Note: the PDK is modified. The flow below ran on ASAP7 with modified .lib files, in which the cells' delays, pin capacitances and power were randomly rescaled. The results are therefore not those of the original ASAP7. The other PDK files (.lef, .gds, wire RC) are unchanged.

`src/rtl/inert_seq_ctrl_if.sv`:
```
// SPI master handshake between the inertial-sensor sequencer and the 16-bit SPI engine.
// The sequencer is the master: it starts transfers, the SPI engine answers with done/rd_data.
interface inert_seq_ctrl_if;
    logic        wrt;
    logic [15:0] cmd;
    logic        done;
    logic [15:0] rd_data;

    modport master (output wrt, output cmd, input done, input rd_data);
    modport slave  (input wrt, input cmd, output done, output rd_data);
endinterface

```
`src/rtl/inert_seq_ctrl.sv`:
```
// Inertial-sensor sequencer: wake delay, configuration write list, then INT-driven
// multi-channel sample reads published atomically, with an INT watchdog that re-configures.
module inert_seq_ctrl #(
    parameter int                     NUM_CH    = 2,
    parameter int                     INIT_CNT  = 4,
    parameter logic [INIT_CNT*16-1:0] INIT_CMDS = {16'h0D02, 16'h1053, 16'h1150, 16'h1460},
    parameter logic [NUM_CH*7-1:0]    CH_ADDR   = {7'h22, 7'h2C},
    parameter int                     WAKE_BITS = 16,
    parameter int                     TO_BITS   = 20
) (
    input  logic                   clk,
    input  logic                   rst,
    input  logic                   en,
    input  logic                   INT,
    inert_seq_ctrl_if.master       spi,
    output logic                   vld,
    output logic [NUM_CH*16-1:0]   data,
    output logic                   cfg_done,
    output logic                   err
);

    localparam int IDX_W = (INIT_CNT > 1) ? $clog2(INIT_CNT) : 1;
    localparam int NBYTE = 2 * NUM_CH;
    localparam int B_W   = $clog2(NBYTE);

    localparam logic [2:0] WAKE      = 3'd0;
    localparam logic [2:0] CFG_ISSUE = 3'd1;
    localparam logic [2:0] CFG_WAIT  = 3'd2;
    localparam logic [2:0] IDLE      = 3'd3;
    localparam logic [2:0] RD_ISSUE  = 3'd4;
    localparam logic [2:0] RD_WAIT   = 3'd5;
    localparam logic [2:0] PUBLISH   = 3'd6;

    logic [2:0]                state;
    logic [WAKE_BITS-1:0]      wake_cnt;
    logic [TO_BITS-1:0]        wd;
    logic [IDX_W-1:0]          idx;
    logic [B_W-1:0]            b;
    logic                      int_meta;
    logic                      int_s;
    logic [NBYTE-1:0][7:0]     stage;
    logic [15:0]               init_cmd;
    logic [6:0]                ch_addr;
    logic [6:0]                rd_addr;
    logic [NUM_CH*16-1:0]      sample;
    logic                      unused_rd_hi;

    // Only the low byte of each SPI read carries register data.
    assign unused_rd_hi = &{1'b0, spi.rd_data[15:8]};

    always_comb begin
        init_cmd = '0;
        for (int i = 0; i < INIT_CNT; i++)
            if (idx == IDX_W'(i))
                init_cmd = INIT_CMDS[(INIT_CNT-1-i)*16 +: 16];
    end

    always_comb begin
        ch_addr = '0;
        for (int i = 0; i < NUM_CH; i++)
            if ((b >> 1) == B_W'(i))
                ch_addr = CH_ADDR[(NUM_CH-1-i)*7 +: 7];
    end

    // High byte lives at the next register address; the 7-bit add wraps.
    assign rd_addr = ch_addr + {6'd0, b[0]};

    genvar g;
    generate
        for (g = 0; g < NUM_CH; g++) begin : g_pack
            assign sample[(NUM_CH-1-g)*16 +: 16] = {stage[2*g+1], stage[2*g]};
        end
    endgenerate

    always_ff @(posedge clk) begin
        if (rst) begin
            state    <= WAKE;
            wake_cnt <= '0;
            wd       <= '0;
            idx      <= '0;
            b        <= '0;
            int_meta <= 1'b0;
            int_s    <= 1'b0;
            stage    <= '0;
            spi.wrt  <= 1'b0;
            spi.cmd  <= '0;
            vld      <= 1'b0;
            data     <= '0;
            cfg_done <= 1'b0;
            err      <= 1'b0;
        end else begin
            int_meta <= INT;
            int_s    <= int_meta;
            spi.wrt  <= 1'b0;
            vld      <= 1'b0;
            case (state)
                WAKE: begin
                    wake_cnt <= wake_cnt + WAKE_BITS'(1);
                    if (&wake_cnt) begin
                        idx   <= '0;
                        state <= CFG_ISSUE;
                    end
                end
                CFG_ISSUE: begin
                    spi.wrt <= 1'b1;
                    spi.cmd <= init_cmd;
                    state   <= CFG_WAIT;
                end
                CFG_WAIT: begin
                    if (spi.done) begin
                        spi.cmd <= '0;
                        if (idx == IDX_W'(INIT_CNT-1)) begin
                            cfg_done <= 1'b1;
                            state    <= IDLE;
                        end else begin
                            idx   <= idx + IDX_W'(1);
                            state <= CFG_ISSUE;
                        end
                    end
                end
                IDLE: begin
                    // INT has priority over a watchdog expiry on the same cycle.
                    if (int_s && en) begin
                        b     <= '0;
                        wd    <= '0;
                        state <= RD_ISSUE;
                    end else if (&wd) begin
                        err      <= 1'b1;
                        cfg_done <= 1'b0;
                        idx      <= '0;
                        wd       <= '0;
                        state    <= CFG_ISSUE;
                    end else if (!en) begin
                        wd <= '0;
                    end else begin
                        wd <= wd + TO_BITS'(1);
                    end
                end
                RD_ISSUE: begin
                    spi.wrt <= 1'b1;
                    spi.cmd <= {1'b1, rd_addr, 8'h00};
                    state   <= RD_WAIT;
                end
                RD_WAIT: begin
                    if (spi.done) begin
                        stage[b] <= spi.rd_data[7:0];
                        spi.cmd  <= '0;
                        if (b == B_W'(NBYTE-1)) begin
                            state <= PUBLISH;
                        end else begin
                            b     <= b + B_W'(1);
                            state <= RD_ISSUE;
                        end
                    end
                end
                PUBLISH: begin
                    data  <= sample;
                    vld   <= 1'b1;
                    state <= IDLE;
                end
                default: state <= WAKE;
            endcase
        end
    end

endmodule

```
`src/flat_wrapper.sv`:
```
// flat-port wrapper written by rule: the top's interface ports become plain ports
module inert_seq_ctrl_flat 
#(
    parameter int                     NUM_CH    = 2,
    parameter int                     INIT_CNT  = 4,
    parameter logic [INIT_CNT*16-1:0] INIT_CMDS = {16'h0D02, 16'h1053, 16'h1150, 16'h1460},
    parameter logic [NUM_CH*7-1:0]    CH_ADDR   = {7'h22, 7'h2C},
    parameter int                     WAKE_BITS = 16,
    parameter int                     TO_BITS   = 20
)
  (clk, rst, en, INT, vld, data, cfg_done, err, spi_wrt, spi_cmd, spi_done, spi_rd_data);
  inert_seq_ctrl_if spi_i ();
  input  logic clk;
  input  logic rst;
  input  logic en;
  input  logic INT;
  output logic vld;
  output logic [NUM_CH*16-1:0] data;
  output logic cfg_done;
  output logic err;
  output wire logic [$bits(spi_i.wrt)-1:0] spi_wrt;
  output wire logic [$bits(spi_i.cmd)-1:0] spi_cmd;
  input wire logic [$bits(spi_i.done)-1:0] spi_done;
  input wire logic [$bits(spi_i.rd_data)-1:0] spi_rd_data;
  assign spi_wrt = spi_i.wrt;
  assign spi_cmd = spi_i.cmd;
  assign spi_i.done = spi_done;
  assign spi_i.rd_data = spi_rd_data;
  inert_seq_ctrl #(.NUM_CH(NUM_CH), .INIT_CNT(INIT_CNT), .INIT_CMDS(INIT_CMDS), .CH_ADDR(CH_ADDR), .WAKE_BITS(WAKE_BITS), .TO_BITS(TO_BITS)) u_core (.clk(clk), .rst(rst), .en(en), .INT(INT), .spi(spi_i), .vld(vld), .data(data), .cfg_done(cfg_done), .err(err));
endmodule
```
`config.mk`:
```
export PLATFORM = asap7
export DESIGN_NAME = inert_seq_ctrl_flat
export DESIGN_NICKNAME = d
export VERILOG_FILES = /design/src/rtl/inert_seq_ctrl_if.sv /design/src/rtl/inert_seq_ctrl.sv /design/src/flat_wrapper.sv
export SDC_FILE = /design/constraint.sdc
export NUM_CORES = 1
export LEC_CHECK = 0
export BC_NLDM_LIB_FILES = /design/modified/asap7sc7p5t_AO_RVT_FF_nldm_211120.lib /design/modified/asap7sc7p5t_INVBUF_RVT_FF_nldm_220122.lib /design/modified/asap7sc7p5t_OA_RVT_FF_nldm_211120.lib /design/modified/asap7sc7p5t_SIMPLE_RVT_FF_nldm_211120.lib /design/modified/asap7sc7p5t_SEQ_RVT_FF_nldm_220123.lib
export BUFFER_PORTS_ARGS = -buffer_cell BUFx2_ASAP7_75t_R
export CAP_MARGIN = 20
export CORE_ASPECT_RATIO = 0.8
export CORE_UTILIZATION = 35
export CORNER = BC
export CTS_CLUSTER_DIAMETER = 40
export DETAILED_ROUTE_END_ITERATION = 10
export GPL_TIMING_DRIVEN = 0
export PLACE_DENSITY = 0.57
export SKIP_CTS_REPAIR_TIMING = 1
export SYNTH_ARGS = -nofsm -noshare
export SYNTH_HDL_FRONTEND = slang
export SYNTH_SLANG_ARGS = --single-unit
```
`constraint.sdc`:
```
# times in ps, capacitances in fF
create_clock -name clk -period 250 [get_ports clk]
set_input_delay 12.5 -clock clk [delete_from_list [all_inputs] [get_ports clk]]
set_output_delay 12.5 -clock clk [all_outputs]
set_load 1 [all_outputs]
```
`asap7_excerpts/config.mk`:
```
# From asap7/config.mk (excerpt)
# A value set with ?= is a default, which the design's own settings replace.
export DONT_USE_CELLS          = *x1p*_ASAP7* *xp*_ASAP7*
export DONT_USE_CELLS          += SDF* ICG*
export IO_PLACER_H             ?= M4
export IO_PLACER_V             ?= M5
export MIN_ROUTING_LAYER       ?= M2
export MIN_CLK_ROUTING_LAYER   ?= M4
export MAX_ROUTING_LAYER       ?= M7
```
`asap7_excerpts/tech.lef`:
```
# From asap7/lef/asap7_tech_1x_201209.lef (excerpt)
LAYER M1
  TYPE ROUTING ;
  DIRECTION VERTICAL ;
  PITCH 0.036 ;
  WIDTH 0.018 ;
END M1
LAYER M2
  TYPE ROUTING ;
  DIRECTION HORIZONTAL ;
  WIDTH 0.018 ;
  PITCH 0.045 0.036 ;
END M2
LAYER M3
  TYPE ROUTING ;
  DIRECTION VERTICAL ;
  PITCH 0.036 ;
  WIDTH 0.018 ;
END M3
LAYER M4
  TYPE ROUTING ;
  DIRECTION HORIZONTAL ;
  PITCH 0.048 ;
  WIDTH 0.024 ;
END M4
LAYER M5
  TYPE ROUTING ;
  DIRECTION VERTICAL ;
  PITCH 0.048 ;
  WIDTH 0.024 ;
END M5
LAYER M6
  TYPE ROUTING ;
  DIRECTION HORIZONTAL ;
  PITCH 0.064 ;
  WIDTH 0.032 ;
END M6
LAYER M7
  TYPE ROUTING ;
  DIRECTION VERTICAL ;
  PITCH 0.064 ;
  WIDTH 0.032 ;
  TYPE ROUTING ;
  DIRECTION VERTICAL ;
END M7
# From asap7/lef/asap7sc7p5t_28_R_1x_220121a.lef (excerpt)
SITE asap7sc7p5t
  CLASS CORE ;
  SIZE 0.054 BY 0.270 ;
END asap7sc7p5t
```
`asap7_excerpts/setRC.tcl`:
```
# From asap7/setRC.tcl (excerpt)
# Resistance in kohm and capacitance in fF, per um of wire. Final timing uses extracted values instead.
set_layer_rc -layer M2 -resistance 4.62311E-02 -capacitance 1.84542E-01
set_layer_rc -layer M3 -resistance 3.63251E-02 -capacitance 1.53955E-01
set_layer_rc -layer M4 -resistance 2.03083E-02 -capacitance 1.89434E-01
set_layer_rc -layer M5 -resistance 1.93005E-02 -capacitance 1.71593E-01
set_layer_rc -layer M6 -resistance 1.18619E-02 -capacitance 1.76146E-01
set_layer_rc -layer M7 -resistance 1.25311E-02 -capacitance 1.47030E-01
set_wire_rc -signal -resistance 3.23151E-02 -capacitance 1.73323E-01
set_wire_rc -clock -resistance 5.13971E-02 -capacitance 1.44549E-01
```
`asap7_excerpts/modified/cells.lib`:
```
/* modified .lib (not the original values) */
/* Excerpt of the modified library that the flow read. Cells: for some kinds of gate, the type with
   the most total area after synthesis (run 1). It also covers part of the worst setup path after
   synthesis (run 1). Delay tables are given for some arcs of that path, cut to the rows and columns
   near its slews and loads. Further tables are examples, with their first few index points only.
   Units and nominal conditions, the same in each file, are given once. Other cells, attributes and
   tables are omitted. */
/* /design/modified/asap7sc7p5t_AO_RVT_FF_nldm_211120.lib (modified) */
library (asap7sc7p5t_AO_RVT_FF_nldm_211120) {
  delay_model : table_lookup;
  capacitive_load_unit (1,ff);
  leakage_power_unit : "1pW";
  time_unit : "1ps";
  voltage_unit : "1V";
  nom_voltage : 0.77;
  lu_table_template (delay_template_7x7_x1) {
    variable_1 : input_net_transition;
    variable_2 : total_output_net_capacitance;
  }
  cell (AO21x1_ASAP7_75t_R) {
    area : 0.08748;
    leakage_power () {
      value : 42.6479;
    }
    pin (Y) {
      direction : output;
      function : "(A1 * A2) + (B)";
      max_capacitance : 46.08;
      timing () {
        related_pin : "A1";
        timing_sense : positive_unate;
        timing_type : combinational;
        cell_rise (delay_template_7x7_x1) {
          index_1 ("5, 10");
          index_2 ("0.72, 1.44, 2.88");
          values ( \
            "12.5516, 14.8671, 19.0145", \
            "13.4453, 15.7646, 19.9065" \
          );
        }
      }
    }
    pin (A1) {
      direction : input;
      capacitance : 0.496006;
    }
    pin (A2) {
      direction : input;
      capacitance : 0.507338;
    }
    pin (B) {
      direction : input;
      capacitance : 0.50757;
    }
  }
}
/* /design/modified/asap7sc7p5t_INVBUF_RVT_FF_nldm_220122.lib (modified) */
library (asap7sc7p5t_INVBUF_RVT_FF_nldm_211120) {
  lu_table_template (delay_template_7x7_x1) {
    variable_1 : input_net_transition;
    variable_2 : total_output_net_capacitance;
  }
  cell (BUFx2_ASAP7_75t_R) {
    area : 0.0729;
    leakage_power () {
      value : 34.7914;
    }
    pin (Y) {
      direction : output;
      function : "A";
      max_capacitance : 92.16;
    }
    pin (A) {
      direction : input;
      capacitance : 0.559731;
    }
  }
  cell (BUFx3_ASAP7_75t_R) {
    area : 0.08748;
    pin (Y) {
      direction : output;
      function : "A";
      max_capacitance : 92.16;
      timing () {
        related_pin : "A";
        timing_sense : positive_unate;
        timing_type : combinational;
        cell_fall (delay_template_7x7_x1) {
          index_1 ("10, 20, 40");
          index_2 ("2.88, 5.76, 11.52");
          values ( \
            "25.1033, 29.52, 37.3433", \
            "30.1245, 34.5495, 42.3937", \
            "37.8054, 42.4266, 50.4252" \
          );
        }
      }
    }
    pin (A) {
      direction : input;
      capacitance : 0.672708;
    }
  }
  cell (INVx1_ASAP7_75t_R) {
    area : 0.04374;
    leakage_power () {
      value : 11.4157;
    }
    pin (Y) {
      direction : output;
      function : "!A";
      max_capacitance : 46.08;
      timing () {
        related_pin : "A";
        timing_sense : negative_unate;
        timing_type : combinational;
        cell_rise (delay_template_7x7_x1) {
          index_1 ("5, 10");
          index_2 ("0.72, 1.44, 2.88");
          values ( \
            "7.1558, 9.8767, 15.2047", \
            "9.19217, 12.1936, 17.4976" \
          );
        }
      }
    }
    pin (A) {
      direction : input;
      capacitance : 0.581159;
    }
  }
}
/* /design/modified/asap7sc7p5t_OA_RVT_FF_nldm_211120.lib (modified) */
library (asap7sc7p5t_OA_RVT_FF_nldm_211120) {
  lu_table_template (delay_template_7x7_x1) {
    variable_1 : input_net_transition;
    variable_2 : total_output_net_capacitance;
  }
  power_lut_template (power_template_7x7_x1) {
    variable_1 : input_transition_time;
    variable_2 : total_output_net_capacitance;
  }
  cell (OA211x2_ASAP7_75t_R) {
    area : 0.11664;
    leakage_power () {
      value : 49.4415;
    }
    pin (Y) {
      direction : output;
      function : "(A1 * B * C) + (A2 * B * C)";
      max_capacitance : 92.16;
      timing () {
        related_pin : "A1";
        timing_sense : positive_unate;
        timing_type : combinational;
        cell_rise (delay_template_7x7_x1) {
          index_1 ("5, 10, 20");
          index_2 ("1.44, 2.88");
          values ( \
            "21.1013, 24.2454", \
            "22.6488, 25.6886", \
            "25.6282, 28.7418" \
          );
        }
      }
      internal_power () {
        related_pin : "C";
        when : "(!A1 * A2 * B)";
        rise_power (power_template_7x7_x1) {
          index_1 ("5, 10, 20");
          index_2 ("1.44, 2.88, 5.76");
          values ( \
            "0.345876, 0.354917, 0.368834", \
            "0.342668, 0.351404, 0.365441", \
            "0.338687, 0.346067, 0.350371" \
          );
        }
      }
    }
    pin (A1) {
      direction : input;
      capacitance : 0.438344;
    }
    pin (A2) {
      direction : input;
      capacitance : 0.462039;
    }
    pin (B) {
      direction : input;
      capacitance : 0.353984;
    }
    pin (C) {
      direction : input;
      capacitance : 0.362281;
    }
  }
}
/* /design/modified/asap7sc7p5t_SIMPLE_RVT_FF_nldm_211120.lib (modified) */
library (asap7sc7p5t_SIMPLE_RVT_FF_nldm_250407) {
  lu_table_template (delay_template_7x7) {
    variable_1 : input_net_transition;
    variable_2 : total_output_net_capacitance;
  }
  power_lut_template (power_template_7x7) {
    variable_1 : input_transition_time;
    variable_2 : total_output_net_capacitance;
  }
  cell (AND2x2_ASAP7_75t_R) {
    area : 0.08748;
    cell_leakage_power : 42.0392;
    leakage_power () {
      value : 42.0392;
    }
    pin (Y) {
      direction : output;
      function : "(A * B)";
      max_capacitance : 92.16;
      timing () {
        related_pin : "B";
        timing_sense : positive_unate;
        timing_type : combinational;
        cell_rise (delay_template_7x7) {
          index_1 ("10, 20, 40");
          index_2 ("1.44, 2.88");
          values ( \
            "20.1693, 23.32", \
            "23.5292, 26.6782", \
            "27.972, 31.1846" \
          );
        }
      }
    }
    pin (A) {
      direction : input;
      capacitance : 0.565527;
    }
    pin (B) {
      direction : input;
      capacitance : 0.577011;
    }
  }
  cell (NAND2x1_ASAP7_75t_R) {
    area : 0.08748;
    cell_leakage_power : 26.2882;
    leakage_power () {
      value : 26.2882;
    }
    pin (Y) {
      direction : output;
      function : "(!A) + (!B)";
      max_capacitance : 46.08;
      timing () {
        related_pin : "A";
        timing_sense : negative_unate;
        timing_type : combinational;
        cell_rise (delay_template_7x7) {
          index_1 ("5, 10");
          index_2 ("0.72, 1.44, 2.88");
          values ( \
            "9.69368, 12.1965, 17.0616", \
            "11.7425, 14.2603, 19.1585" \
          );
        }
      }
      internal_power () {
        related_pin : "B";
        rise_power (power_template_7x7) {
          index_1 ("5, 10, 20");
          index_2 ("0.72, 1.44, 2.88");
          values ( \
            "0.295251, 0.322805, 0.348016", \
            "0.269286, 0.293192, 0.320998", \
            "0.260107, 0.274408, 0.293594" \
          );
        }
      }
    }
    pin (A) {
      direction : input;
      capacitance : 0.884764;
    }
    pin (B) {
      direction : input;
      capacitance : 0.886051;
    }
  }
  cell (NOR2x1_ASAP7_75t_R) {
    area : 0.08748;
    cell_leakage_power : 21.1015;
    leakage_power () {
      value : 21.1015;
    }
    pin (Y) {
      direction : output;
      function : "(!A * !B)";
      max_capacitance : 46.08;
      timing () {
        related_pin : "A";
        timing_sense : negative_unate;
        timing_type : combinational;
        cell_rise (delay_template_7x7) {
          index_1 ("5, 10, 20");
          index_2 ("0.72, 1.44, 2.88");
          values ( \
            "11.6009, 14.8308, 21.148", \
            "13.6847, 17.0176, 23.3664", \
            "16.3692, 20.343, 27.3976" \
          );
        }
      }
    }
    pin (A) {
      direction : input;
      capacitance : 1.14391;
    }
    pin (B) {
      direction : input;
      capacitance : 1.1594;
    }
  }
  cell (OR3x1_ASAP7_75t_R) {
    area : 0.08748;
    pin (Y) {
      direction : output;
      function : "(A) + (B) + (C)";
      max_capacitance : 46.08;
      timing () {
        related_pin : "B";
        timing_sense : positive_unate;
        timing_type : combinational;
        cell_fall (delay_template_7x7) {
          index_1 ("10, 20, 40");
          index_2 ("0.72, 1.44");
          values ( \
            "20.2748, 22.8326", \
            "22.4748, 25.0305", \
            "25.9875, 28.6273" \
          );
        }
      }
    }
    pin (A) {
      direction : input;
      capacitance : 0.705991;
    }
    pin (B) {
      direction : input;
      capacitance : 0.662242;
    }
    pin (C) {
      direction : input;
      capacitance : 0.697969;
    }
  }
  cell (OR4x1_ASAP7_75t_R) {
    area : 0.10206;
    cell_leakage_power : 35.5109;
    leakage_power () {
      value : 35.5109;
    }
    pin (Y) {
      direction : output;
      function : "(A) + (B) + (C) + (D)";
      max_capacitance : 46.08;
      timing () {
        related_pin : "C";
        timing_sense : positive_unate;
        timing_type : combinational;
        cell_fall (delay_template_7x7) {
          index_1 ("20, 40");
          index_2 ("1.44, 2.88");
          values ( \
            "30.5369, 35.2469", \
            "33.6204, 38.3894" \
          );
        }
      }
    }
    pin (A) {
      direction : input;
      capacitance : 0.709484;
    }
    pin (B) {
      direction : input;
      capacitance : 0.662737;
    }
    pin (C) {
      direction : input;
      capacitance : 0.661321;
    }
    pin (D) {
      direction : input;
      capacitance : 0.680878;
    }
  }
  cell (TIELOx1_ASAP7_75t_R) {
    area : 0.04374;
    cell_leakage_power : 0.595898;
    leakage_power () {
      value : 0.595898;
    }
    pin (L) {
      direction : output;
      function : "0";
    }
  }
  cell (XOR2x2_ASAP7_75t_R) {
    area : 0.16038;
    cell_leakage_power : 67.8196;
    leakage_power () {
      value : 67.8196;
    }
    pin (Y) {
      direction : output;
      function : "(A * !B) + (!A * B)";
      max_capacitance : 92.16;
      timing () {
        related_pin : "B";
        timing_sense : non_unate;
        timing_type : combinational;
        cell_rise (delay_template_7x7) {
          index_1 ("10, 20");
          index_2 ("1.44, 2.88");
          values ( \
            "44.1823, 48.751", \
            "49.333, 53.8977" \
          );
        }
      }
    }
    pin (A) {
      direction : input;
      capacitance : 0.776744;
    }
    pin (B) {
      direction : input;
      capacitance : 0.843757;
    }
  }
}
/* /design/modified/asap7sc7p5t_SEQ_RVT_FF_nldm_220123.lib (modified) */
library (asap7sc7p5t_SEQ_RVT_FF_nldm_220123) {
  lu_table_template (delay_template_7x7) {
    variable_1 : input_net_transition;
    variable_2 : total_output_net_capacitance;
  }
  power_lut_template (passive_power_template_7x1) {
    variable_1 : input_transition_time;
  }
  cell (DFFHQNx1_ASAP7_75t_R) {
    area : 0.2916;
    leakage_power () {
      value : 79.8699;
    }
    pin (QN) {
      direction : output;
      function : "IQN";
      max_capacitance : 46.08;
      timing () {
        related_pin : "CLK";
        timing_sense : non_unate;
        timing_type : rising_edge;
        cell_fall (delay_template_7x7) {
          index_1 ("5, 10, 20");
          index_2 ("2.88, 5.76");
          values ( \
            "48.6316, 58.9978", \
            "50.4211, 60.7862", \
            "53.5917, 63.9602" \
          );
        }
      }
    }
    pin (CLK) {
      direction : input;
      capacitance : 0.417608;
      internal_power () {
        when : "(!D * !QN)";
        fall_power (passive_power_template_7x1) {
          index_1 ("5, 10");
          values ( \
            "0.613148, 0.608199" \
          );
        }
      }
    }
    pin (D) {
      direction : input;
      capacitance : 0.49708;
    }
    ff (IQN,IQNN) {
      clocked_on : "CLK";
      next_state : "!D";
    }
  }
}
```
(results with the modified .lib)
# Yosys cells after proc, flatten, opt, wreduce, memory -nomap -nowiden
# Cells that the tools add are included.
totals:
  in_bits: 21
  word_cells: 105
  register_bits: 129
op_classes:
  addsub: 5
  muxes: 39
  order_cmp: 2
  reduce_logical: 20
  n_eq_ne: 21
  bitwise: 1
op_table:
  columns: ["cell", "count"]
  rows:
  - ["$mux 16", 4]
  - ["$mux 20", 3]
  - ["$pmux 16 s3", 1]
  - ["$bwmux 32", 1]
  - ["$reduce_and 22->1", 1]
  - ["$pmux 3 s7", 1]
  - ["$add 20x1->20 const B", 1]
  - ["$mux 2", 10]
  - ["$reduce_and 20->1", 1]
  - ["$add 16x1->16 const B", 1]
  - ["$demux 8 s2", 1]
  - ["$reduce_and 16->1", 1]
  - ["$mux 3", 5]
  - ["$mux 12", 1]
  - ["$mux 6", 2]
  - ["$ne 2x1->1 const B", 5]
  - ["$ne 2x2->1 const B", 5]
  - ["$eq 3x3->1 const B", 3]
  - ["$mux 8", 1]
  - ["$reduce_and 4->1", 2]
  - ["$add 6x1->7", 1]
  - ["$eq 2x2->1 const B", 3]
  - ["$eq 3x2->1 const B", 2]
  - ["$mux 1", 6]
  - ["19 further kinds", 26]

# Depth between registers and ports, before layout
# Gate-level depths: netlist (run 1).
depth:
  depth_word: 6
  ltp_mapped: 9
  ltp_nobuf: 5

# Worst setup path after synthesis (run 1)
# OpenSTA, ideal clock, no wires.
synth_path:
  kind: "reg-to-reg"
  from: "register u_core.state[0]"
  to: "register u_core.wd[10]"
  period_less_slack_ps: 265.2
  arrival_ps: 247.5
  path_buffers: 2
  setup_ps: 17.7
  path_stages_with_launch: 7
  slack_ps: -15.2
  path_cell_list: "DFFHQNx1 > BUFx3 > OR3x1 > BUFx3 > OR4x1 > XOR2x2 > AND2x2"
synth_via:
  elab_chain_cells: 1
synth_rtl:
  columns: ["item", "line_no", "source"]
  rows:
  - ["from (decl)", "inert_seq_ctrl.sv:34", "logic [2:0] state;"]
  - ["from (signal assigned)", "inert_seq_ctrl.sv:77", "state <= WAKE;"]
  - ["from (signal assigned)", "inert_seq_ctrl.sv:101", "state <= CFG_ISSUE;"]
  - ["from (signal assigned)", "inert_seq_ctrl.sv:107", "state <= CFG_WAIT;"]
  - ["$eq 3x2->1", "inert_seq_ctrl.sv:96", "case (state)"]
  - ["to (signal assigned)", "inert_seq_ctrl.sv:136", "wd <= wd + TO_BITS'(1);"]
  - ["to (decl)", "inert_seq_ctrl.sv:36", "logic [TO_BITS-1:0] wd;"]
# No other way between the ends.
# A chain may end at the register's enable or synchronous reset.

# Final worst setup path (run 1)
layout_path:
  from: "register u_core.state[2]"
  to: "register u_core.state[0]"
layout_via:
  elab_chain_cells: 3
  word_cells_on_any_way: 13
  classes_between: "eq/ne (10); mux (1); reduce/logical (2)"
layout_rtl:
  columns: ["item", "line_no"]
  rows:
  - ["$eq 3x2->1, or another cell as far along", "inert_seq_ctrl.sv:96"]
  - ["$ne 3x1->1 (no source line), or another cell as far along", null]
  - ["$reduce_and 4->1 (no source line)", null]
# Several ways; a longest one is shown, not always the timed one.

# Cells and area after synthesis (run 1), for the excerpt's cell types
synth_cell_usage:
  columns: ["cell_type", "count", "area_um2"]
  rows:
  - ["DFFHQNx1", 123, 35.867]
  - ["OA211x2", 70, 8.165]
  - ["NAND2x1", 83, 7.261]
  - ["BUFx2", 50, 3.645]
  - ["BUFx3", 41, 3.587]
  - ["INVx1", 55, 2.406]
  - ["AND2x2", 25, 2.187]
  - ["XOR2x2", 12, 1.925]
  - ["OR4x1", 17, 1.735]
  - ["OR3x1", 19, 1.662]
  - ["NOR2x1", 12, 1.050]
  - ["AO21x1", 9, 0.787]
  - ["TIELOx1", 1, 0.044]
  - ["types not in the excerpt (23)", 104, 11.897]
  - ["total", 621, 82.217]

# Worst setup path after synthesis (run 1), arc by arc
# OpenSTA, ideal clock, no wires.
synth_launch:
  kind: "reg-to-reg"
  launch_clk_at_ps: 0.0
synth_path_arcs:
  columns: ["cell_type", "pins", "edge_in_out", "input_slew_ps", "load_fF", "arc_delay_ps", "t_out_ps"]
  rows:
  - ["DFFHQNx1", "CLK to QN", "rise to fall", 0.0, 3.70, 49.8, 49.8]
  - ["BUFx3", "A to Y", "fall to fall", 33.4, 6.66, 41.1, 90.9]
  - ["OR3x1", "B to Y", "fall to fall", 24.4, 1.38, 25.6, 116.5]
  - ["BUFx3", "A to Y", "fall to fall", 12.5, 7.10, 32.6, 149.1]
  - ["OR4x1", "C to Y", "fall to fall", 24.4, 2.31, 34.1, 183.2]
  - ["XOR2x2", "B to Y", "fall to rise", 18.2, 0.58, 45.7, 228.8]
  - ["AND2x2", "B to Y", "rise to rise", 11.6, 0.50, 18.6, 247.5]
synth_path_end:
  arrival_ps: 247.5
  t_required_ps: 232.3
  slack_ps: -15.2

(results with the modified .lib)
==> results.yml, run 1 <==
run_status:
  status: "complete, but fails checks"
  violations: "setup timing"
worst_hold_path:
  hp-class: "input pin to flip-flop"
  hold_start: "spi_rd_data[0]"
  worst_hold_path.num_cells: 5
  holdPathEnd: "u_core.sample[0]"
route:
  drtAntennaViolNets: 0
  route.detailed.drc: 0
  first_pass_iters: 4
  wl_m2_um: 700
  wl_m4_um: 114
  wl_um: 1550
  drtIter0Drc: 144
  vias: 5494
  wire_per_inst_um: 1.80
  vias_per_cell: 6.37
  wl_m3_um: 698
sta:
  drv_slew: 0
  hold_viol: 0
  fin_tns_setup_ps: -24.5
  slew_headroom_pct: 77.4
  worst_pin_slew_ps: 72.2
  hold-worst-slack_ps: 5.03
  min_period_ps: 259
  fin_crit_sh_pct: 103
  fmax_ghz: 3.86
  setup_viol: 5
  fin_skew_ps: 6.22
  setup_ws_ps: -8.75
  grt_setup_unrepaired: "true"
setup_path:
  slowest_delay_ps: 61
  worstSetupPathType: "flip-flop to flip-flop"
  cpMaxStageDelayCell: "DFFHQNx2"
  crit_path_end_kind: "flip-flop"
  r2r-end: "u_core.state[0]"
  worstPathCellList: "BUFx3, BUFx2, BUFx3, OR3x1, AO21x1, AO21x1, OA211x2, BUFx2"
  reg2reg_from: "u_core.state[2]"
  r2r_slack_ps: -9
  worstPathArrival_ps: 357
  crit_family: "buffers and inverters"
  critPathMaxFanout: 4
  r2r_cells: 8
  cp-start-kind: "flip-flop"
  cp.required_ps: 348
  crit_buf_inv: 4
die:
  fp.dieH_um: 15.7
  coreArea_um2: 230
  start_util_pct: 35.7
  die_width_um: 19.1
  row_count: 50
  num_io_pins: 73
  die_area_um2: 301
place:
  dp_hpwl_um: 1110
  port_buffers: 58
  gp_congestion: 0.551
logic_synthesis:
  syn_area_um2: 82.2
  async_flop_share_pct: 0
  yosysWarnings: 1
  syn-instance-count: 621
  yosysTopAreaCellShare_pct: 43.6
  yosys.area.top_type: "DFFHQNx1"
  yosys-top-cells-area: "DFFHQNx1, OA211x2, NAND2x1, BUFx2, BUFx3"
  avgSynthCellArea_um2: 0.132
  synth_cell_type_count: 36
  ys_seq_elements: 123
  yosysSeqAreaShare_pct: 43.6
  synth_top_flop_cell: "DFFHQNx1"
clock_tree:
  cts_sinks: 123
  cts.clk_slew.worst_paths_ps: 18
  cts-root-buf: "BUFx4"
  cts_inserted_buffers: 17
  insertion_delay_ps: 104
  htree_levels: 4
  cts_tree: "done"
  clk_path_buf_depth: 2
cells_and_area:
  drive_gt1_share_pct: 51.2
  nNetsFinal: 771
  synthToLayoutAreaGrowth_pct: 20.9
  seq_area_um2: 35.9
  final_core_util_pct: 43.1
  diodes: 0
  multiInputGateArea_um2: 34.8
  n_fill_cell: 1088
global_routing:
  grt_max_degree: 17
  grt_overflow: 0
  grt_pass1_vias: 4824
  grt_usage_pct: 6.32
  grt_pass1_wl_um: 2390
power_and_ir_drop:
  peakVddDrop_mv: 4.60
  total_power_mw: 1.57
  power.leakage_nw: 32.6
  p_per_area_nw_per_um2: 15800
job:
  cap_violations: 0
cells by family after synthesis:
group / after synthesis / share of synthesized area, %
flops: 123 / 43.6
buf+inv: 162 / 14.3
compound gates: 115 / 16.7
other cells: 1 / 0.0532
xor+xnor: 14 / 2.73
simple gates: 206 / 22.7
worst max path at each step:
stage                     slack, ps            start           endpoint  cells past startpoint
after CTS                       -24  u_core.state[0]  u_core.sample[11]                      7
final                            -9  u_core.state[2]    u_core.state[0]                      8
after global routing            -14  u_core.state[2]    u_core.state[0]                      8
after detailed placement        -25  u_core.state[0]  u_core.sample[11]                      7
after global placement          -25  u_core.state[0]  u_core.sample[11]                      7
after floorplan                  -4  u_core.state[0]      u_core.wd[10]                      6
cell usage in the layout, fill, tap and decap left out, types with 6 or more instances in the layout:
| cell type | synthesis | final |
|---|---|---|
| NAND2x1 | 83 | 84 |
| XOR2x2 | 12 | 12 |
| OR5x1 | 6 | 6 |
| NOR2x1 | 12 | 12 |
| OR3x1 | 19 | 19 |
| BUFx3 | 41 | 54 |
| BUFx2 | 50 | 140 |
| OA211x2 | 70 | 70 |
| OAI21x1 | 12 | 12 |
| OR4x1 | 17 | 17 |
| AND3x1 | 24 | 24 |
| BUFx10 | 0 | 16 |
| AND2x2 | 25 | 25 |
| OAI22x1 | 6 | 6 |
| DFFHQNx1 | 123 | 118 |
| INVx1 | 55 | 53 |
| BUFx6f | 10 | 20 |
| OR2x2 | 15 | 15 |
| AO21x1 | 9 | 9 |
synth_stat cells (2+ instances only):
| library cell | number |
|---|---|
| OA222x2 | 3 |
| OR4x1 | 17 |
| OR3x1 | 19 |
| DFFHQNx1 | 123 |
| XNOR2x2 | 2 |
| OAI22x1 | 6 |
| AND2x2 | 25 |
| AO21x1 | 9 |
| OA211x2 | 70 |
| OR2x2 | 15 |
| NOR2x1 | 12 |
| OA21x2 | 5 |
| BUFx6f | 10 |
| OR5x1 | 6 |
| BUFx3 | 41 |
| NAND2x1 | 83 |
| XOR2x2 | 12 |
| AND3x1 | 24 |
| BUFx4f | 4 |
| AOI21x1 | 5 |
| BUFx2 | 50 |
| OAI21x1 | 12 |
| INVx1 | 55 |
worst register-to-register path: cells and delay by family (launching register included):
| kind | cells | stage delay, ps |
|---|---|---|
| AOI/OAI and AO/OA | 3 | 62 |
| buffers and inverters | 4 | 111 |
| DFF | 1 | 61 |
| and+or+nand+nor | 1 | 19 |
metal layers:
metal	global-route usage (%)	vias up	share of wire (%)
M7	0	-	0
M3	11.1	223	45
M6	0	0	0
M4	2.39	46	7.3
M5	1.97	0	2.6
M1	-	2273	-
M2	15.6	2952	45
area by class of cell:
cell class	count	area share, %
multi-input combinational	336	35.0
sequential	123	36.2
timing repair buffer	113	8.76
clock buffer	26	5.15
buffer	98	8.73
inverter	57	2.64
clock inverter	5	0.411
tie	4	0.176
tap	100	2.93
sequential cells by signal (all words and copies together) (netlist names):
| name | flops |
|---|---|
| u_core.b | 2 |
| u_core.cfg_done | 1 |
| u_core.data | 32 |
| u_core.err | 1 |
| u_core.idx | 2 |
| u_core.int_meta | 1 |
| u_core.int_s | 1 |
| u_core.sample | 32 |
| u_core.spi.cmd | 10 |
| u_core.spi.wrt | 1 |
| u_core.state | 3 |
| u_core.vld | 1 |
| u_core.wake_cnt | 16 |
| u_core.wd | 20 |
metrics by stage:
stage,cells,worst slack (ps),instance area [um^2]
floorplan,624,-3.73,82.6
global placement,782,-25.1,89.8
detailed placement,782,-24.9,89.8
CTS,813,-24.3,95.3
global route,862,-14.1,99.4
finish,862,-8.75,99.4
report_power, final:
part | switching [mW] | internal, mW | total, mW
Sequential | 0.00696 | 0.633 | 0.640
Clock | 0.286 | 0.526 | 0.812
Combinational | 0.0542 | 0.0673 | 0.122
(Power assumes the default switching activity.)
==> run 2, diff against run 1 <==
- CORE_UTILIZATION: 35 -> 50
- PLACE_DENSITY: 0.57 -> 0.75
(results with the modified .lib)
==> results.yml, run 2 (synthesis gave the netlist of run 1 again) <==
run_status:
  status: "complete, but fails checks"
  violations: "setup timing"
setup_path:
  cp.required_ps: 343
  worstPathArrival_ps: 347
  cp-start-kind: "flip-flop"
  worstSetupPathType: "flip-flop to flip-flop"
  crit_path_end_kind: "flip-flop"
  critPathMaxFanout: 5
power_and_ir_drop:
  p_sw_share_pct: 22.1
  p_seq_share_pct: 41.4
  clockPowerShare_pct: 50.6
  power.net_switching_mw: 0.341
  peakVddDrop_mv: 6.47
  intPower_mw: 1.20
  power.leakage_nw: 33.6
  p_per_area_nw_per_um2: 15400
  p_comb_share_pct: 8.0
global_routing:
  grt_usage_pct: 8.34
  grt_max_degree: 17
  grt_pass1_vias: 5085
  grt_pass1_wl_um: 2350
  grt_overflow: 0
route:
  vias: 5789
  wl_um: 1550
  wire_per_inst_um: 1.80
  drtIter0Drc: 122
  vias_per_cell: 6.74
  first_pass_iters: 4
  route.detailed.drc: 0
  drtAntennaViolNets: 0
die:
  num_io_pins: 73
  start_util_pct: 50.7
  die_width_um: 16.3
  die_area_um2: 220
  coreArea_um2: 162
  row_count: 42
  fp.dieH_um: 13.5
sta:
  hold-worst-slack_ps: 6.05
  setup_ws_ps: -4.54
  min_period_ps: 255
  fmax_ghz: 3.93
  slew_headroom_pct: 77.6
  worst_pin_slew_ps: 71.7
  grt_setup_unrepaired: "true"
  setup_viol: 1
  fin_crit_sh_pct: 102
  hold_viol: 0
  fin_skew_ps: 4.87
  drv_slew: 0
cells_and_area:
  final_common_cell: "BUFx2"
  synthToLayoutAreaGrowth_pct: 22.2
  diodes: 0
  nNetsFinal: 783
  final_cell_mix: "BUFx2, DFFHQNx1, NAND2x1, OA211x2, BUFx3"
  stdcell_count: 859
  drive_gt1_share_pct: 52.4
clock_tree:
  cts_inserted_buffers: 17
  cts-root-buf: "BUFx4"
  cts_tree: "done"
  cts.clk_slew.worst_paths_ps: 18
  cts_sinks: 123
  insertion_delay_ps: 104
  htree_levels: 4
  clk_path_buf_depth: 2
place:
  dp.cells: 766
  dp_hpwl_um: 1060
  port_buffers: 58
  gp_congestion: 0.570
job:
  cap_violations: 0
worst_hold_path:
  hp-class: "input pin to flip-flop"
==> run 2: cell type report <==
cell class / count / area (um^2)
clock inverter: 7 / 0.539
fill: 792 / 61.8
buffer: 101 / 9.32
sequential: 123 / 35.9
inverter: 57 / 2.64
tie: 4 / 0.175
multi-input combinational: 336 / 34.9
timing repair buffer: 122 / 9.62
tap: 84 / 2.45
clock buffer: 25 / 4.83
==> run 2: path summary, 6_finish.rpt <==
kind,start,endpoint,slack (ps),depth (start not counted)
setup / recovery,u_core.state[1],u_core.wake_cnt[11],-5,6
hold / removal,spi_rd_data[3],u_core.sample[19],6,5
setup reg to reg,u_core.state[1],u_core.wake_cnt[11],-5,6
hold reg to reg,u_core.int_meta,u_core.int_s,41,1
==> run 2: critical path, stage by stage, from the launching register on <==
cell      delay [ps]
DFFHQNx2          61
BUFx6f            32
NAND3x2           14
OR3x1             30
OR5x1             39
XOR2x2            46
AND2x2            19
==> run 2: power by group through the flow <==
stage / Combinational, mW / Sequential (mW) / Clock [mW]
after floorplan: 0.0844 / 0.663 / 0
after global placement: 0.102 / 0.663 / 0
after detailed placement: 0.103 / 0.663 / 0
after CTS: 0.103 / 0.639 / 0.789
after global routing: 0.129 / 0.639 / 0.819
final: 0.124 / 0.639 / 0.782
==> run 2: stage by stage <==
step                setup TNS [ps]  utilization [%]  worst slack, ps  area (um^2)  total power, mW
floorplan                    -20.7                -            -3.73         82.6            0.747
global placement              -809             55.0            -19.2         89.3            0.765
detailed placement            -877             55.0            -21.1         89.3            0.766
CTS                           -772             58.3            -19.1         94.7             1.53
global route                 -41.8             61.9            -12.8          100             1.59
finish                       -4.54             61.9            -4.54          100             1.55
==> run 2: layer usage <==
| metal | global-route usage (%) | wire (um) | vias to the layer above | share of wire [%] |
|---|---|---|---|---|
| M3 | 16.2 | 767 | 341 | 50 |
| M1 | - | - | 2298 | - |
| M6 | 0 | 0 | 0 | 0 |
| M7 | 0 | 0 | - | 0 |
| M5 | 3.28 | 48 | 0 | 3.1 |
| M2 | 18.7 | 602 | 3088 | 39 |
| M4 | 2.63 | 129 | 62 | 8.3 |
==> run 3, diff against run 2 <==
- PLACE_DENSITY: 0.75 -> 0.73
- clock period: 250 -> 270 ps (I/O delays scaled with it)
(results with the modified .lib)
==> results.yml, run 3 (synthesis gave the netlist of run 1 again) <==
run_status:
  status: "finished, final reports clean"
route:
  wl_um: 1510
  drtAntennaViolNets: 0
  wire_per_inst_um: 1.81
  route.detailed.drc: 0
  drtIter0Drc: 165
  vias_per_cell: 6.67
  vias: 5572
  first_pass_iters: 4
clock_tree:
  insertion_delay_ps: 105
  clk_path_buf_depth: 2
  cts-root-buf: "BUFx4"
  cts_inserted_buffers: 17
  cts_sinks: 123
  cts.clk_slew.worst_paths_ps: 17
  cts_tree: "done"
  htree_levels: 4
setup_path:
  cp.required_ps: 362
  crit_family: "simple AND/OR/NAND/NOR gates"
  cpMaxStageDelayCell: "DFFHQNx2"
  cp-start-kind: "flip-flop"
  worstSetupPathType: "flip-flop to flip-flop"
  crit_path_end_kind: "flip-flop"
  cp.depth: 6
  critPathMaxFanout: 10
  crit_buf_inv: 1
  r2r_cells: 6
  worstPathCellList: "BUFx6f, NAND3x1, OR3x1, OR5x1, XOR2x2, AND2x2"
  slowest_delay_ps: 60
  worstPathArrival_ps: 358
cells_and_area:
  diodes: 0
  nNetsFinal: 761
  drive_gt1_share_pct: 50.1
  n_fill_cell: 822
  stdcell_count: 836
  synthToLayoutAreaGrowth_pct: 18.5
  final_common_cell: "BUFx2"
  final_cell_mix: "BUFx2, DFFHQNx1, NAND2x1, OA211x2, INVx1"
  final_core_util_pct: 60.1
job:
  cap_violations: 0
power_and_ir_drop:
  peakVddDrop_mv: 5.91
  p_seq_share_pct: 42.5
  clockPowerShare_pct: 49.6
  intPower_mw: 1.09
  power.leakage_nw: 31.9
  p_sw_share_pct: 21.5
  p_per_area_nw_per_um2: 14300
  power.net_switching_mw: 0.299
  p_comb_share_pct: 7.8
die:
  row_count: 42
  start_util_pct: 50.7
  die_width_um: 16.3
  coreArea_um2: 162
  fp.dieH_um: 13.5
  die_area_um2: 220
  num_io_pins: 73
sta:
  setup_ws_ps: 3.13
  worst_pin_slew_ps: 72.7
  hold-worst-slack_ps: 3.46
  drv_slew: 0
  fin_skew_ps: 6.79
  hold_viol: 0
  slew_headroom_pct: 77.3
  fin_tns_setup_ps: 0
  fmax_ghz: 3.75
  fin_crit_sh_pct: 98.8
  min_period_ps: 267
  setup_viol: 0
place:
  port_buffers: 58
  gp_congestion: 0.553
  dp_hpwl_um: 1070
  dp_slack_ps: -9.08
  dp.cells: 766
worst_hold_path:
  worst_hold_path.num_cells: 6
  hp-class: "input pin to flip-flop"
global_routing:
  grt_overflow: 0
  grt_usage_pct: 8.33
  grt_pass1_wl_um: 2370
  grt_pass1_vias: 5133
  grt_max_degree: 17
run 3: routing by layer:
layer	GRT usage, %	routed length, um
M2	18.9	617
M3	16.2	716
M4	3.01	128
M5	2.58	49
M6	0	0
M7	0	0
run 3: final timing paths:
kind | endpoint | slack [ps] | start
hold reg to reg | u_core.int_s | 42 | u_core.int_meta
setup / recovery | u_core.wake_cnt[11] | 3 | u_core.state[1]
hold / removal | u_core.b[1] | 3 | en
setup reg to reg | u_core.wake_cnt[11] | 3 | u_core.state[1]
run 3: cell type report:
| type | instances | area (um^2) | area share, % |
|---|---|---|---|
| Clock inverter | 3 | 0.233 | 0.239 |
| Tie cell | 4 | 0.175 | 0.180 |
| Multi-Input combinational cell | 335 | 34.6 | 35.5 |
| Sequential cell | 123 | 35.9 | 36.8 |
| Timing Repair Buffer | 97 | 7.22 | 7.41 |
| Tap cell | 84 | 2.45 | 2.51 |
| Buffer | 105 | 9.43 | 9.68 |
| Inverter | 57 | 2.61 | 2.68 |
| Clock buffer | 28 | 4.84 | 4.97 |
run 3: power by group through the flow:
stage / Sequential [mW] / Clock, mW / Combinational, mW
after floorplan: 0.613 / 0 / 0.0765
after detailed placement: 0.614 / 0 / 0.0938
final: 0.592 / 0.692 / 0.109
after global routing: 0.592 / 0.723 / 0.114
after global placement: 0.614 / 0 / 0.0928
after CTS: 0.592 / 0.698 / 0.0939
run 3: worst reg2reg max path, delay by kind of cell (launching register included):
kind / cells / stage delay (ps)
and+or+nand+nor: 4 / 116
DFF: 1 / 60
xor gates and xnor gates: 1 / 46
buffers and inverters: 1 / 34
run 3: stage by stage:
step / power (mW) / cell area [um^2]
floorplan: 0.690 / 82.3
global placement: 0.707 / 89.0
detailed placement: 0.708 / 89.0
CTS: 1.38 / 94.1
global route: 1.43 / 97.5
finish: 1.39 / 97.5
